[src/rtl/ascon_job_sequencer_pkg.sv]
// Shared types and widths for the Ascon job sequencer and its memory arbiter.
package ascon_job_sequencer_pkg;

  localparam int unsigned MEM_AW  = 8;
  localparam int unsigned DATA_AW = 7;
  localparam int unsigned WORD_W  = 64;
  localparam int unsigned TAG_W   = 128;

  typedef enum logic [1:0] {
    IDLE,
    START,
    RUN,
    DONE
  } job_state_e;

  typedef struct packed {
    logic              we;
    logic [MEM_AW-1:0] addr;
    logic [WORD_W-1:0] wdata;
  } mem_req_t;

endpackage

[src/rtl/ascon_mem_arb.sv]
// Two-requester fixed-priority memory arbiter (write over read); the accepted
// request is registered and held on the port until granted.
module ascon_mem_arb
  import ascon_job_sequencer_pkg::*;
(
  input  logic     clk,
  input  logic     rst,
  input  logic     wr_req,
  input  mem_req_t wr,
  input  logic     rd_req,
  input  mem_req_t rd,
  output logic     rd_take_c,
  input  logic     gnt,
  output logic     req,
  output mem_req_t cmd
);

  // A read is only taken into the port register when no write competes.
  always_comb begin
    rd_take_c = !req && !wr_req && rd_req;
  end

  always_ff @(posedge clk) begin
    if (rst) begin
      req <= 1'b0;
      cmd <= '0;
    end else if (req) begin
      if (gnt) begin
        req <= 1'b0;
        cmd <= '0;
      end
    end else if (wr_req) begin
      req <= 1'b1;
      cmd <= wr;
    end else if (rd_req) begin
      req <= 1'b1;
      cmd <= rd;
    end
  end

endmodule

[src/rtl/ascon_job_sequencer.sv]
// Moves one AEAD job between scratch memory and ascon_wrapper: AD/PT words in,
// CT words out, tag captured, done pulsed.
module ascon_job_sequencer
  import ascon_job_sequencer_pkg::*;
(
  input  logic               clk,
  input  logic               rst,
  input  logic               job_start_i,
  input  logic [MEM_AW-1:0]  ad_base_i,
  input  logic [MEM_AW-1:0]  pt_base_i,
  input  logic [MEM_AW-1:0]  ct_base_i,
  input  logic [DATA_AW-1:0] ad_size_i,
  input  logic [DATA_AW-1:0] pt_size_i,
  output logic               busy_o,
  output logic               done_o,
  output logic [TAG_W-1:0]   tag_o,
  output logic               mem_req_o,
  output logic               mem_we_o,
  output logic [MEM_AW-1:0]  mem_addr_o,
  output logic [WORD_W-1:0]  mem_wdata_o,
  input  logic               mem_gnt_i,
  input  logic [WORD_W-1:0]  mem_rdata_i,
  output logic               asc_start_o,
  input  logic               asc_ready_i,
  output logic [DATA_AW-1:0] asc_ad_size_o,
  output logic [DATA_AW-1:0] asc_pt_size_o,
  input  logic               asc_tag_valid_i,
  input  logic [TAG_W-1:0]   asc_tag_i,
  output logic               ad_push_o,
  output logic [WORD_W-1:0]  ad_o,
  input  logic               ad_full_i,
  output logic               pt_push_o,
  output logic [WORD_W-1:0]  pt_o,
  input  logic               pt_full_i,
  output logic               ct_pop_o,
  input  logic [WORD_W-1:0]  ct_i,
  input  logic               ct_empty_i
);

  localparam int unsigned CNT_W = DATA_AW + 1;

  job_state_e          state;
  logic [MEM_AW-1:0]   ad_base, pt_base, ct_base;
  logic [CNT_W-1:0]    rd_idx;
  logic [DATA_AW-1:0]  ct_cnt;
  logic                rd_inflight, rd_land, rd_is_pt;
  logic                skid_valid, skid_is_pt;
  logic [WORD_W-1:0]   skid_data, wr_data;
  logic                wr_pend, tag_seen;
  mem_req_t            wr_cmd, rd_cmd, arb_cmd;

  logic                feeding_c, rd_req_c, rd_take_c, rd_next_is_pt_c;
  logic                wr_gnt_c, rd_gnt_c;
  logic [CNT_W-1:0]    rd_total_c, pt_idx_c;

  // Read sequencing walks AD then PT with one combined index.
  always_comb begin
    feeding_c       = (state == START) || (state == RUN);
    rd_total_c      = CNT_W'(asc_ad_size_o) + CNT_W'(asc_pt_size_o);
    rd_next_is_pt_c = rd_idx >= CNT_W'(asc_ad_size_o);
    pt_idx_c        = rd_idx - CNT_W'(asc_ad_size_o);
    rd_req_c        = feeding_c && (rd_idx < rd_total_c) && !skid_valid &&
                      !rd_inflight && !wr_pend;
    rd_cmd.we       = 1'b0;
    rd_cmd.addr     = rd_next_is_pt_c ? pt_base + MEM_AW'(pt_idx_c)
                                      : ad_base + MEM_AW'(rd_idx);
    rd_cmd.wdata    = '0;
    wr_cmd.we       = 1'b1;
    wr_cmd.addr     = ct_base + MEM_AW'(ct_cnt);
    wr_cmd.wdata    = wr_data;
    wr_gnt_c        = mem_req_o && mem_we_o && mem_gnt_i;
    rd_gnt_c        = mem_req_o && !mem_we_o && mem_gnt_i;
    ad_push_o       = skid_valid && !skid_is_pt && !ad_full_i;
    pt_push_o       = skid_valid && skid_is_pt && !pt_full_i;
    ct_pop_o        = (state == RUN) && !ct_empty_i && !wr_pend &&
                      (ct_cnt < asc_pt_size_o);
  end

  assign ad_o        = skid_data;
  assign pt_o        = skid_data;
  assign mem_we_o    = arb_cmd.we;
  assign mem_addr_o  = arb_cmd.addr;
  assign mem_wdata_o = arb_cmd.wdata;

  ascon_mem_arb u_arb (
    .clk       (clk),
    .rst       (rst),
    .wr_req    (wr_pend),
    .wr        (wr_cmd),
    .rd_req    (rd_req_c),
    .rd        (rd_cmd),
    .rd_take_c (rd_take_c),
    .gnt       (mem_gnt_i),
    .req       (mem_req_o),
    .cmd       (arb_cmd)
  );

  always_ff @(posedge clk) begin
    if (rst) begin
      state         <= IDLE;
      busy_o        <= 1'b0;
      done_o        <= 1'b0;
      tag_o         <= '0;
      asc_start_o   <= 1'b0;
      asc_ad_size_o <= '0;
      asc_pt_size_o <= '0;
      ad_base       <= '0;
      pt_base       <= '0;
      ct_base       <= '0;
      rd_idx        <= '0;
      ct_cnt        <= '0;
      rd_inflight   <= 1'b0;
      rd_land       <= 1'b0;
      rd_is_pt      <= 1'b0;
      skid_valid    <= 1'b0;
      skid_is_pt    <= 1'b0;
      skid_data     <= '0;
      wr_pend       <= 1'b0;
      wr_data       <= '0;
      tag_seen      <= 1'b0;
    end else begin
      asc_start_o <= 1'b0;
      done_o      <= 1'b0;
      case (state)
        IDLE: if (job_start_i) begin
          ad_base       <= ad_base_i;
          pt_base       <= pt_base_i;
          ct_base       <= ct_base_i;
          asc_ad_size_o <= ad_size_i;
          asc_pt_size_o <= pt_size_i;
          rd_idx        <= '0;
          ct_cnt        <= '0;
          tag_seen      <= 1'b0;
          busy_o        <= 1'b1;
          state         <= START;
        end
        START: if (asc_ready_i) begin
          asc_start_o <= 1'b1;
          state       <= RUN;
        end
        RUN: if ((ct_cnt == asc_pt_size_o) && tag_seen && !wr_pend) begin
          done_o <= 1'b1;
          state  <= DONE;
        end
        DONE: begin
          busy_o <= 1'b0;
          state  <= IDLE;
        end
        default: state <= IDLE;
      endcase

      if (feeding_c && asc_tag_valid_i) begin
        tag_o    <= asc_tag_i;
        tag_seen <= 1'b1;
      end

      // Read data returns one cycle after its grant and lands in the skid.
      if (rd_take_c) begin
        rd_inflight <= 1'b1;
        rd_is_pt    <= rd_next_is_pt_c;
        rd_idx      <= rd_idx + CNT_W'(1);
      end
      rd_land <= rd_gnt_c;
      if (rd_land) begin
        skid_valid  <= 1'b1;
        skid_is_pt  <= rd_is_pt;
        skid_data   <= mem_rdata_i;
        rd_inflight <= 1'b0;
      end else if (ad_push_o || pt_push_o) begin
        skid_valid <= 1'b0;
      end

      if (ct_pop_o) begin
        wr_pend <= 1'b1;
        wr_data <= ct_i;
      end else if (wr_gnt_c) begin
        wr_pend <= 1'b0;
        ct_cnt  <= ct_cnt + DATA_AW'(1);
      end
    end
  end

endmodule

[config.mk]
export PLATFORM = asap7
export DESIGN_NAME = ascon_job_sequencer
export DESIGN_NICKNAME = d
export VERILOG_FILES = /design/src/rtl/ascon_job_sequencer_pkg.sv /design/src/rtl/ascon_mem_arb.sv /design/src/rtl/ascon_job_sequencer.sv
export SDC_FILE = /design/constraint.sdc
export NUM_CORES = 1
export LEC_CHECK = 0
export BUFFER_PORTS_ARGS = -buffer_cell BUFx2_ASAP7_75t_R
export CORE_UTILIZATION = 50
export CORNER = TC
export CTS_CLUSTER_DIAMETER = 15
export DETAILED_ROUTE_END_ITERATION = 12
export GPL_ROUTABILITY_DRIVEN = 0
export GPL_TIMING_DRIVEN = 0
export MAX_ROUTING_LAYER = M5
export PLACE_DENSITY = 0.79
export SYNTH_ARGS = -nofsm -noshare
export SYNTH_HDL_FRONTEND = slang
export SYNTH_SLANG_ARGS = --single-unit
[constraint.sdc]
# times in ps, capacitances in fF
create_clock -name clk -period 736 [get_ports clk]
set_input_delay 73.6 -clock clk [delete_from_list [all_inputs] [get_ports clk]]
set_output_delay 73.6 -clock clk [all_outputs]
set_load 2 [all_outputs]
==> flow_metrics.env, run 1 <==
export IMPL_synth_simple_area_share_pct=10.2
export IMPL_postRouteAntennaNets=0
export IMPL_critical_path_class="reg -> reg"
export IMPL_ys_seq_area_share_pct=45.8
export IMPL_max_stage_delay_ps=74
export IMPL_grt_pass1_wl_microns=10400
export IMPL_synth_area_per_cell_sq_um=0.133
export IMPL_vias=20054
export IMPL_via_per_inst=7.31
export IMPL_hold_class="in -> reg"
export IMPL_wire_per_inst_microns=2.60
export IMPL_drive_gt1_share_pct=53.9
export IMPL_fill_cells=2465
export IMPL_setup_worst_path_start="asc_ad_size_o[1]"
export IMPL_startpoint_type="flip-flop"
export IMPL_numClockSinks=395
export IMPL_insertion_delay_ps=95
export IMPL_dr_wl_m4_microns=1110
export IMPL_relSlewSlack_pct=71.7
export IMPL_synthFlopType="DFFHQNx1"
export IMPL_clkPwrFrac_pct=30.1
export IMPL_dr_wl_m3_microns=3080
export IMPL_pwr_share_seq_pct=46.3
export IMPL_end_kind="flip-flop"
export IMPL_yosys_warnings=1
export IMPL_cp_slowest_cell="FAx1"
export IMPL_gr_usage_m3_pct=25.6
export IMPL_grtUsagem2_pct=29.4
export IMPL_initial_core_util_pct=50.8
export IMPL_p_sw_mw=0.421
export IMPL_power_density_mw_per_mm2=4950
export IMPL_die_area_sq_um=597
export IMPL_drt_initial_drc_count=458
export IMPL_r2r_end="u_arb.cmd[71]"
export IMPL_endpoint="u_arb.cmd[71]"
export IMPL_synthArstFlopShare_pct=0
export IMPL_cts_clk_slew_worst_paths_ps=19
export IMPL_use_m4_pct=6.99
export IMPL_final_common_cell="BUFx2"
export IMPL_num_rows=82
export IMPL_swShare_pct=27.2
export IMPL_synth_fa_ha_area_share_pct=2.30
export IMPL_core_area_sq_um=495
export IMPL_routed_wl_microns=7130
export IMPL_path_depth=16
export IMPL_die_x_microns=24.4
export IMPL_path_max_fanout=8
export IMPL_grt_pass1_vias=18715
export IMPL_p_int_mw=1.13
export IMPL_placed_cells=2707
export IMPL_nNetsFinal=2890
export IMPL_max_freq_ghz=1.86
export IMPL_synth_comb_area_leader="compound AO/OA/AOI/OAI gates"
export IMPL_cp_cell_sequence="BUFx4f > INVx1 > FAx1 > FAx1 > INVx1 > FAx1 > INVx1 > MAJx2 > MAJx2 > MAJx2 > MAJx2 > XNOR2x2 > NOR2x1 > OA21x2 > OA31x2 > AOI211x1"
export IMPL_cts_tree="done"
export IMPL_drt_pass1_iterations=7
export IMPL_netlist_area_sq_um=252
export IMPL_crit_buf_inv=4
export IMPL_hold_violations=0
export IMPL_pin_count=653
export IMPL_cts_buffers_inserted=21
export IMPL_mostFrequentLayoutCells="850 x BUFx2, 395 x DFFHQNx1, 332 x INVx1, 308 x OA211x2, 162 x AO21x1"
export IMPL_cpMostUsedCell="MAJx2"
export IMPL_busiest_layer="M2"
export IMPL_htree_levels=1
export IMPL_rsz0062_at_grt="false"
export IMPL_drc=0
export IMPL_area_growth_pct=24.4
export IMPL_status="complete, no violations"
export IMPL_hpwl_microns=5760
export IMPL_layoutNonFillerInstCount=2745
export IMPL_place_port_buffers=652
export IMPL_comb_power_share_pct=23.5
export IMPL_r2r_slack_ps=200
export IMPL_fin_setup_tns_ps=0
export IMPL_drv_slew=0
export IMPL_gr_usage_all_layers_pct=17.9
export IMPL_cts_root_buf="BUFx8"
export IMPL_cp_top_family="adder cells"
export IMPL_maxCapViolCount=0
export IMPL_synth_compound_area_share_pct=27.5
export IMPL_worst_ep_required_time_ps=814
export IMPL_antenna_cells=0
export IMPL_seq_area_sq_um=115
export IMPL_die_height_microns=24.4
export IMPL_ys_ff_latch=395
export IMPL_period_share_pct=72.9
export IMPL_vdd_drop_max_uv=2630
export IMPL_synth_nets=2214
export IMPL_clock_path_buffers=3
export IMPL_r2r_cells=16
export IMPL_syn_inst=1891
export IMPL_synth_distinct_cells=39
export IMPL_cp_data_arrival_time_ps=614
export IMPL_setup_viol=0
export IMPL_grt_max_degree=27
export IMPL_p_leak_nw=308
export IMPL_wl_m2_microns=2360
export IMPL_finalCriticalPeriod_ps=536
export IMPL_multi_input_area_sq_um=105
export IMPL_worst_pin_slew_ps=90.5
export IMPL_skew_ps=10.8
export IMPL_synth_xor_area_share_pct=1.80
export IMPL_reg2reg_from="asc_ad_size_o[1]"
export IMPL_grt_overflow_total=0
## state kept, by name, summed over array words and instances, names as in the netlist, 2 cells and up
| name | flops |
|---|---|
| u_arb.cmd | 73 |
| asc_ad_size_o | 7 |
| ad_o | 64 |
| state | 2 |
| pt_base | 8 |
| wr_data | 64 |
| ct_base | 8 |
| ad_base | 8 |
| rd_idx | 8 |
| asc_pt_size_o | 7 |
| ct_cnt | 7 |
| tag_o | 128 |
## cell families (layout without fill, tap and decap cells)
kind of cell / Yosys count / count (layout)
XOR/XNOR: 28 / 28
adder cells (fa/ha/maj): 33 / 33
AO/OA/AOI/OAI: 602 / 602
buffers and inverters: 542 / 1232
flip-flops: 395 / 395
AND/OR/NAND/NOR: 291 / 291
## cell type report
type,instances,share of cell area (%)
multi-input combinational,954,33.6
tap,164,1.53
sequential,395,36.8
clock buffer,32,2.71
timing repair buffer,653,15.2
buffer,209,5.30
clock inverter,5,0.149
inverter,333,4.66
## cells in the mapped netlist (3+ instances only)
cell	instances	area share [%]
DFFHQNx1	395	46
INVx1	332	5.8
OA211x2	308	14
BUFx2	197	5.7
AO21x1	162	5.6
NAND2x1	109	3.8
OR2x2	98	3.4
OAI22x1	64	3.7
FAx1	20	1.6
AND2x2	18	0.63
AND3x1	17	0.59
NOR2x1	17	0.59
OR3x1	16	0.56
OA21x2	15	0.61
XNOR2x2	15	0.96
MAJx2	13	0.68
AOI211x1	10	0.70
XOR2x2	10	0.64
AND4x1	8	0.32
AOI21x1	7	0.32
OA22x2	7	0.41
AO22x1	6	0.31
BUFx12f	6	0.63
OAI21x1	6	0.28
AND5x1	5	0.23
AO221x1	4	0.23
AO31x2	4	0.37
BUFx3	3	0.10
XNOR2x1	3	0.21
## per-stage QoR
step | total power [mW] | utilization, % | hold slack [ps] | setup WS [ps] | cell area [sq um]
detailed placement | 1.10 | 61.4 | 52.1 | 201 | 304
global placement | 1.10 | 61.4 | 51.7 | 206 | 304
floorplan | 1.00 | - | 50.4 | 219 | 252
finish | 1.55 | 63.2 | 8.38 | 200 | 313
global route | 1.58 | 63.2 | 2.97 | 180 | 313
CTS | 1.55 | 63.2 | 4.31 | 198 | 313
## repair_timing
item / CTS / global route
endpoints found under the hold margin: 1 / 0
hold buffers: 1 / 0
gates resized for setup: 0 / 0
setup buffers: 0 / 0
## tightest hold or removal path, cell delays in order
cell and delay (ps):
BUFx2 16, OR3x1 17, AOI21x1 9
## routing by layer
layer | up-vias | share of wire, %
M1 | 7557 | -
M2 | 10397 | 33
M3 | 1643 | 43
M4 | 457 | 16
M5 | 0 | 8.1
M6 | 0 | 0
M7 | - | 0
## power by group through the flow
stage               Clock (mW)  Combinational (mW)  Sequential (mW)
global placement             0               0.359            0.740
detailed placement           0               0.362            0.740
global route             0.485               0.380            0.718
floorplan                    0               0.262            0.738
finish                   0.467               0.365            0.717
CTS                      0.469               0.364            0.718
## worst min-delay path by stage
stage | from | endpoint | slack [ps] | cells past startpoint
floorplan | u_arb.cmd[14] | u_arb.cmd[14] | 50 | 1
global placement | u_arb.cmd[62] | u_arb.cmd[62] | 52 | 1
detailed placement | u_arb.cmd[58] | u_arb.cmd[58] | 52 | 1
CTS | asc_ready_i | state[0] | 4 | 3
global route | ct_i[25] | wr_data[25] | 3 | 2
finish | asc_ready_i | state[0] | 8 | 3
No activity file was read; power rests on OpenSTA's default activity.
==> run 2, diff against run 1 <==
- ABC_AREA: unset -> 1
- CORE_UTILIZATION: 50 -> 48
- clock period: 736 -> 490 ps (I/O delays scaled with it)
==> run 2 against run 1 <==
Compared with the run above: hold slack got worse by 4.6 ps; critical endpoint is now u_arb.cmd[70]; sequential power rose by 59%; routed wire length rose by 27%; maximum frequency rose by 15%; combinational power rose by 130%; critical path type unchanged; count of clock-buffer cells in the layout rose by 3; worst setup slack got worse by 180 ps; global-route usage rose by 2.5 points; flip-flop and latch count did not move.
==> flow_metrics.env, run 2 <==
export IMPL_grt_overflow_total=0
export IMPL_drv_slew=0
export IMPL_hold_class="in -> reg"
export IMPL_cp_data_arrival_time_ps=543
export IMPL_synthArstFlopShare_pct=0
export IMPL_clkPwrFrac_pct=27.0
export IMPL_vdd_drop_max_uv=3770
export IMPL_synth_compound_area_share_pct=22.2
export IMPL_vias=24841
export IMPL_comb_power_share_pct=31.0
export IMPL_path_max_fanout=6
export IMPL_startpoint_type="flip-flop"
export IMPL_dr_wl_m4_microns=1070
export IMPL_antenna_cells=0
export IMPL_fin_total_pwr_mw=2.71
export IMPL_end_kind="flip-flop"
export IMPL_area_growth_pct=38.4
export IMPL_maxCapViolCount=0
export IMPL_place_port_buffers=651
export IMPL_design_area_sq_um=374
export IMPL_initial_core_util_pct=48.6
export IMPL_pin_count=653
export IMPL_clock_path_buffers=3
export IMPL_synth_area_per_cell_sq_um=0.131
export IMPL_die_x_microns=25.7
export IMPL_num_rows=87
export IMPL_dr_wl_m3_microns=4420
export IMPL_fill_cells=2295
export IMPL_postRouteAntennaNets=0
export IMPL_worst_pin_slew_ps=112
export IMPL_core_area_sq_um=556
export IMPL_setup_viol=0
export IMPL_swShare_pct=31.1
export IMPL_max_freq_ghz=2.14
export IMPL_ys_ff_latch=395
export IMPL_drt_initial_drc_count=342
export IMPL_hpwl_microns=6450
export IMPL_synth_xor_area_share_pct=2.03
export IMPL_p_int_mw=1.87
export IMPL_synthFlopType="DFFHQNx1"
export IMPL_synth_simple_area_share_pct=19.0
export IMPL_synth_fa_ha_area_share_pct=1.80
export IMPL_grt_max_degree=25
export IMPL_synth_comb_area_leader="compound AO/OA/AOI/OAI gates"
export IMPL_die_height_microns=25.7
export IMPL_relSlewSlack_pct=64.9
export IMPL_p_sw_mw=0.843
export IMPL_ys_top_cells_by_count="395 x DFFHQNx1, 353 x INVx1, 289 x NAND2x1"
export IMPL_insertion_delay_ps=97
export IMPL_hold_violations=0
export IMPL_yosysMostFrequentCell="DFFHQNx1"
export IMPL_synth_nets=2391
export IMPL_via_per_inst=7.10
export IMPL_period_share_pct=95.2
export IMPL_worst_ep_required_time_ps=566
export IMPL_largest_reg_flops=128
export IMPL_fin_setup_tns_ps=0
export IMPL_drt_pass1_iterations=6
export IMPL_synth_top_area_share_pct=42.6
export IMPL_fin_hold_ws_ps=3.75
export IMPL_routed_wl_microns=9020
export IMPL_critical_path_class="reg -> reg"
export IMPL_die_area_sq_um=662
export IMPL_finalCriticalPeriod_ps=467
export IMPL_drive_gt1_share_pct=56.3
export IMPL_ys_seq_area_share_pct=42.6
export IMPL_grt_pass1_wl_microns=13200
export IMPL_wire_per_inst_microns=2.58
export IMPL_synth_area_leaders="DFFHQNx1 43%, OA211x2 11%, NAND2x1 9.4%"
export IMPL_status="complete, no violations"
export IMPL_syn_inst=2068
export IMPL_cts_buffers_inserted=22
export IMPL_skew_ps=12.0
export IMPL_gr_usage_all_layers_pct=20.4
export IMPL_htree_levels=1
export IMPL_nNetsFinal=3634
export IMPL_synth_top_cell_by_area="DFFHQNx1"
export IMPL_synth_distinct_cells=37
export IMPL_final_common_cell="BUFx2"
export IMPL_cts_clk_slew_worst_paths_ps=19
export IMPL_netlist_area_sq_um=270
export IMPL_dpl_cell_area_sq_um=323
export IMPL_yosys_warnings=1
export IMPL_wl_m2_microns=2930
export IMPL_grt_pass1_vias=22958
export IMPL_regMostFlops="tag_o"
export IMPL_cts_root_buf="BUFx8"
export IMPL_pwr_share_seq_pct=42.0
export IMPL_power_density_mw_per_mm2=7260
export IMPL_largestRegisters="tag_o: 128 flops, u_arb.cmd: 73 flops"
export IMPL_rsz0062_at_grt="false"
export IMPL_p_leak_nw=360
export IMPL_cts_tree="done"
export IMPL_mostFrequentLayoutCells="1414 x BUFx2, 395 x DFFHQNx1, 352 x INVx1, 289 x NAND2x1, 262 x OA211x2"
export IMPL_numClockSinks=395
export IMPL_drc=0
-- run 2: what timing repair did --
item | CTS | global route
setup endpoints to repair | 1 | 2
hold buffers | 536 | 31
endpoints found under the hold margin | 298 | 31
resized for setup | 0 | 1
setup buffers | 0 | 1
pin swaps | 1 | 5
-- run 2: area by class of cell --
type | count | area (sq um) | share of cell area [%]
multi-input cells | 1102 | 122 | 32.5
flip-flops and latches | 395 | 115 | 30.8
repair buffers | 1219 | 88.9 | 23.8
plain buffers | 213 | 17.6 | 4.70
inverters | 358 | 15.7 | 4.21
clock buffers | 35 | 8.98 | 2.40
well taps | 174 | 5.07 | 1.36
clock inverters | 4 | 0.656 | 0.176
-- run 2: kinds of logic (layout without fill, tap and decap cells) --
| family | after synthesis | in the layout |
|---|---|---|
| adders and majority gates | 26 | 26 |
| buffers and inverters | 571 | 1829 |
| AOI/OAI and AO/OA | 524 | 524 |
| xor gates and xnor gates | 34 | 34 |
| DFF | 395 | 395 |
| and+or+nand+nor | 518 | 518 |
-- run 2: layer usage --
metal	vias up	share of wire (%)	global-route usage, %
M7	-	0	-
M6	0	0	-
M5	0	6.7	6.00
M4	517	12	3.93
M3	2207	49	33.1
M2	13048	32	33.1
M1	9069	-	-
-- run 2: worst max-delay path, stage by stage (launching register included) --
cell      delay, ps
DFFHQNx1         54
BUFx6f           24
INVx2            14
FAx1             71
FAx1             34
INVx1            20
FAx1             43
FAx1             33
AND2x2           32
OA22x2           25
XNOR2x2          26
AND2x2           22
OAI22x1          14
OAI21x1          18
AOI21x1          13
-- run 2: final timing paths --
path                    startpoint       endpoint  slack, ps  depth (start not counted)
hold reg to reg      u_arb.cmd[72]        rd_land         60                          1
setup reg to reg  asc_ad_size_o[1]  u_arb.cmd[70]         23                         14
setup / recovery  asc_ad_size_o[1]  u_arb.cmd[70]         23                         14
hold / removal      asc_tag_i[127]     tag_o[127]          4                          3
-- run 2: power by group through the flow --
stage / sequential (mW) / clock (mW) / combinational (mW)
finish: 1.14 / 0.732 / 0.841
global route: 1.14 / 0.757 / 0.869
CTS: 1.14 / 0.732 / 0.819
detailed placement: 1.17 / 0 / 0.742
global placement: 1.17 / 0 / 0.735
floorplan: 1.16 / 0 / 0.555
-- run 2: stage by stage --
| stage | std cells | setup WS [ps] | util [%] |
|---|---|---|---|
| 4_1_cts | 3468 | 1.96 | 66.8 |
| 2_1_floorplan | 2068 | 27.5 | - |
| 3_3_place_gp | 2893 | 8.50 | 58.1 |
| 6_report | 3500 | 23.4 | 67.3 |
| 3_5_place_dp | 2893 | 6.18 | 58.1 |
| 5_1_grt | 3500 | 7.85 | 67.3 |
==> run 3, diff against run 2 <==
- CORE_MARGIN: unset -> 1.5
- CTS_BUF_LIST: unset -> BUFx16f_ASAP7_75t_R
==> run 3 against run 2 <==
Compared with the run above: sequential power barely moved; maximum frequency about the same; global-route usage fell by 2.6 points; utilization decreased by 4.7 points; flip-flop and latch count stayed put; critical path type unchanged; highest routed layer unchanged.
==> flow_metrics.env, run 3 (synthesized netlist as in run 2, its figures left out) <==
export IMPL_cp_data_arrival_time_ps=525
export IMPL_grt_max_degree=25
export IMPL_via_per_inst=7.18
export IMPL_end_kind="flip-flop"
export IMPL_r2r_slack_ps=24
export IMPL_initial_core_util_pct=48.5
export IMPL_numClockSinks=395
export IMPL_grt_pass1_wl_microns=12100
export IMPL_drive_gt1_share_pct=51.0
export IMPL_dr_wl_m3_microns=3950
export IMPL_drc=0
export IMPL_nNetsFinal=3278
export IMPL_wire_per_inst_microns=2.70
export IMPL_multi_input_area_sq_um=122
export IMPL_cts_tree="done"
export IMPL_setup_worst_path_start="asc_ad_size_o[1]"
export IMPL_final_util_pct=62.5
export IMPL_routed_wl_microns=8500
export IMPL_place_port_buffers=651
export IMPL_final_common_cell="BUFx2"
export IMPL_startpoint_type="flip-flop"
export IMPL_core_area_sq_um=557
export IMPL_finalCriticalPeriod_ps=466
export IMPL_htree_levels=1
export IMPL_wl_m2_microns=2790
export IMPL_relSlewSlack_pct=66.5
export IMPL_drv_slew=0
export IMPL_die_height_microns=26.7
export IMPL_worst_pin_slew_ps=107
export IMPL_cts_root_buf="BUFx16f"
export IMPL_rsz0062_at_grt="false"
export IMPL_postRouteAntennaNets=0
export IMPL_period_share_pct=95.1
export IMPL_maxCapViolCount=0
export IMPL_largestRegisters="tag_o: 128 flops, u_arb.cmd: 73 flops"
export IMPL_hold_class="in -> reg"
export IMPL_worst_ep_required_time_ps=549
export IMPL_cts_clk_slew_worst_paths_ps=18
export IMPL_r2r_end="u_arb.cmd[70]"
export IMPL_clock_path_buffers=3
export IMPL_hold_violations=0
export IMPL_largest_reg_flops=128
export IMPL_grt_overflow_total=0
export IMPL_cts_buffers_inserted=23
export IMPL_status="complete, no violations"
export IMPL_gr_usage_all_layers_pct=17.8
export IMPL_insertion_delay_ps=80
export IMPL_dr_wl_m4_microns=1050
export IMPL_drt_pass1_iterations=4
export IMPL_fill_cells=2645
export IMPL_grt_pass1_vias=20584
export IMPL_die_area_sq_um=714
export IMPL_drt_initial_drc_count=457
export IMPL_mostFrequentLayoutCells="1056 x BUFx2, 395 x DFFHQNx1, 355 x INVx1, 289 x NAND2x1, 262 x OA211x2"
export IMPL_hpwl_microns=6820
export IMPL_die_x_microns=26.7
export IMPL_pin_count=653
export IMPL_seq_area_sq_um=115
export IMPL_endpoint="u_arb.cmd[70]"
export IMPL_reg2reg_from="asc_ad_size_o[1]"
export IMPL_skew_ps=11.7
export IMPL_p_leak_nw=337
export IMPL_antenna_cells=0
export IMPL_path_max_fanout=6
export IMPL_power_density_mw_per_mm2=7710
export IMPL_whs_path_depth=2
export IMPL_vdd_drop_max_uv=3310
export IMPL_vias=22581
export IMPL_critical_path_class="reg -> reg"
export IMPL_area_growth_pct=28.9
export IMPL_regMostFlops="tag_o"
export IMPL_setup_viol=0
export IMPL_fin_setup_tns_ps=0
export IMPL_num_rows=87
export IMPL_postCtsSetupBuffers=0
export IMPL_r2r_cells=14
export IMPL_max_freq_ghz=2.15
## run 3: where the power goes
part | internal [mW] | switching, mW
Combinational | 0.363 | 0.419
Clock | 0.405 | 0.360
Sequential | 1.08 | 0.0571
Total | 1.85 | 0.836
## run 3: worst max-delay path, cell delays in order, from the launching register on
cell	delay, ps
DFFHQNx1	55
BUFx6f	24
INVx2	14
FAx1	64
FAx1	32
INVx1	20
FAx1	42
FAx1	39
AND2x2	34
OA22x2	26
XNOR2x2	26
AND2x2	21
OAI22x1	14
OAI21x1	17
AOI21x1	13
## run 3: worst min path at each step
stage | startpoint | endpoint | slack [ps]
floorplan | asc_ready_i | asc_start_o | 53
global placement | u_arb.cmd[72] | rd_land | 56
detailed placement | u_arb.cmd[72] | rd_land | 58
CTS | ct_i[28] | wr_data[28] | 0.02
global route | ct_i[27] | wr_data[27] | 0.02
finish | mem_rdata_i[55] | ad_o[55] | 4
## run 3: layout make-up
cell class	count	area share, %
tap	174	1.46
inverter	358	4.52
sequential	395	33.1
buffer	213	5.05
timing repair buffer	862	18.0
clock buffer	28	2.58
multi-input combinational	1102	34.9
clock inverter	13	0.352
## run 3: repair_timing
| action | 4_1_cts | 5_1_grt |
|---|---|---|
| resized for setup | 0 | 1 |
| hold buffers | 201 | 10 |
| gates cloned | 0 | 0 |
| pin swaps | 3 | 3 |
| setup endpoints to repair | 1 | 2 |
| endpoints found under the hold margin | 193 | 10 |
## run 3: per-stage QoR
| step | cell area (sq um) | cells | worst slack, ps | power (mW) | hold WS, ps |
|---|---|---|---|---|---|
| 3_3_place_gp | 323 | 2893 | 5.66 | 1.91 | 56.1 |
| 6_report | 348 | 3145 | 23.8 | 2.68 | 3.87 |
| 4_1_cts | 348 | 3135 | 1.16 | 2.68 | 0.0181 |
| 3_5_place_dp | 323 | 2893 | 4.16 | 1.92 | 58.1 |
| 5_1_grt | 348 | 3145 | 3.39 | 2.74 | 0.0248 |
| 2_1_floorplan | 270 | 2068 | 27.5 | 1.72 | 53.1 |
## run 3: layer usage
layer | track usage (%) | up-vias | share of wire (%)
M1 | - | 8362 | -
M2 | 28.3 | 11852 | 33
M3 | 27.9 | 1883 | 46
M4 | 4.25 | 484 | 12
M5 | 6.40 | 0 | 8.4
M6 | - | 0 | 0
M7 | - | - | 0
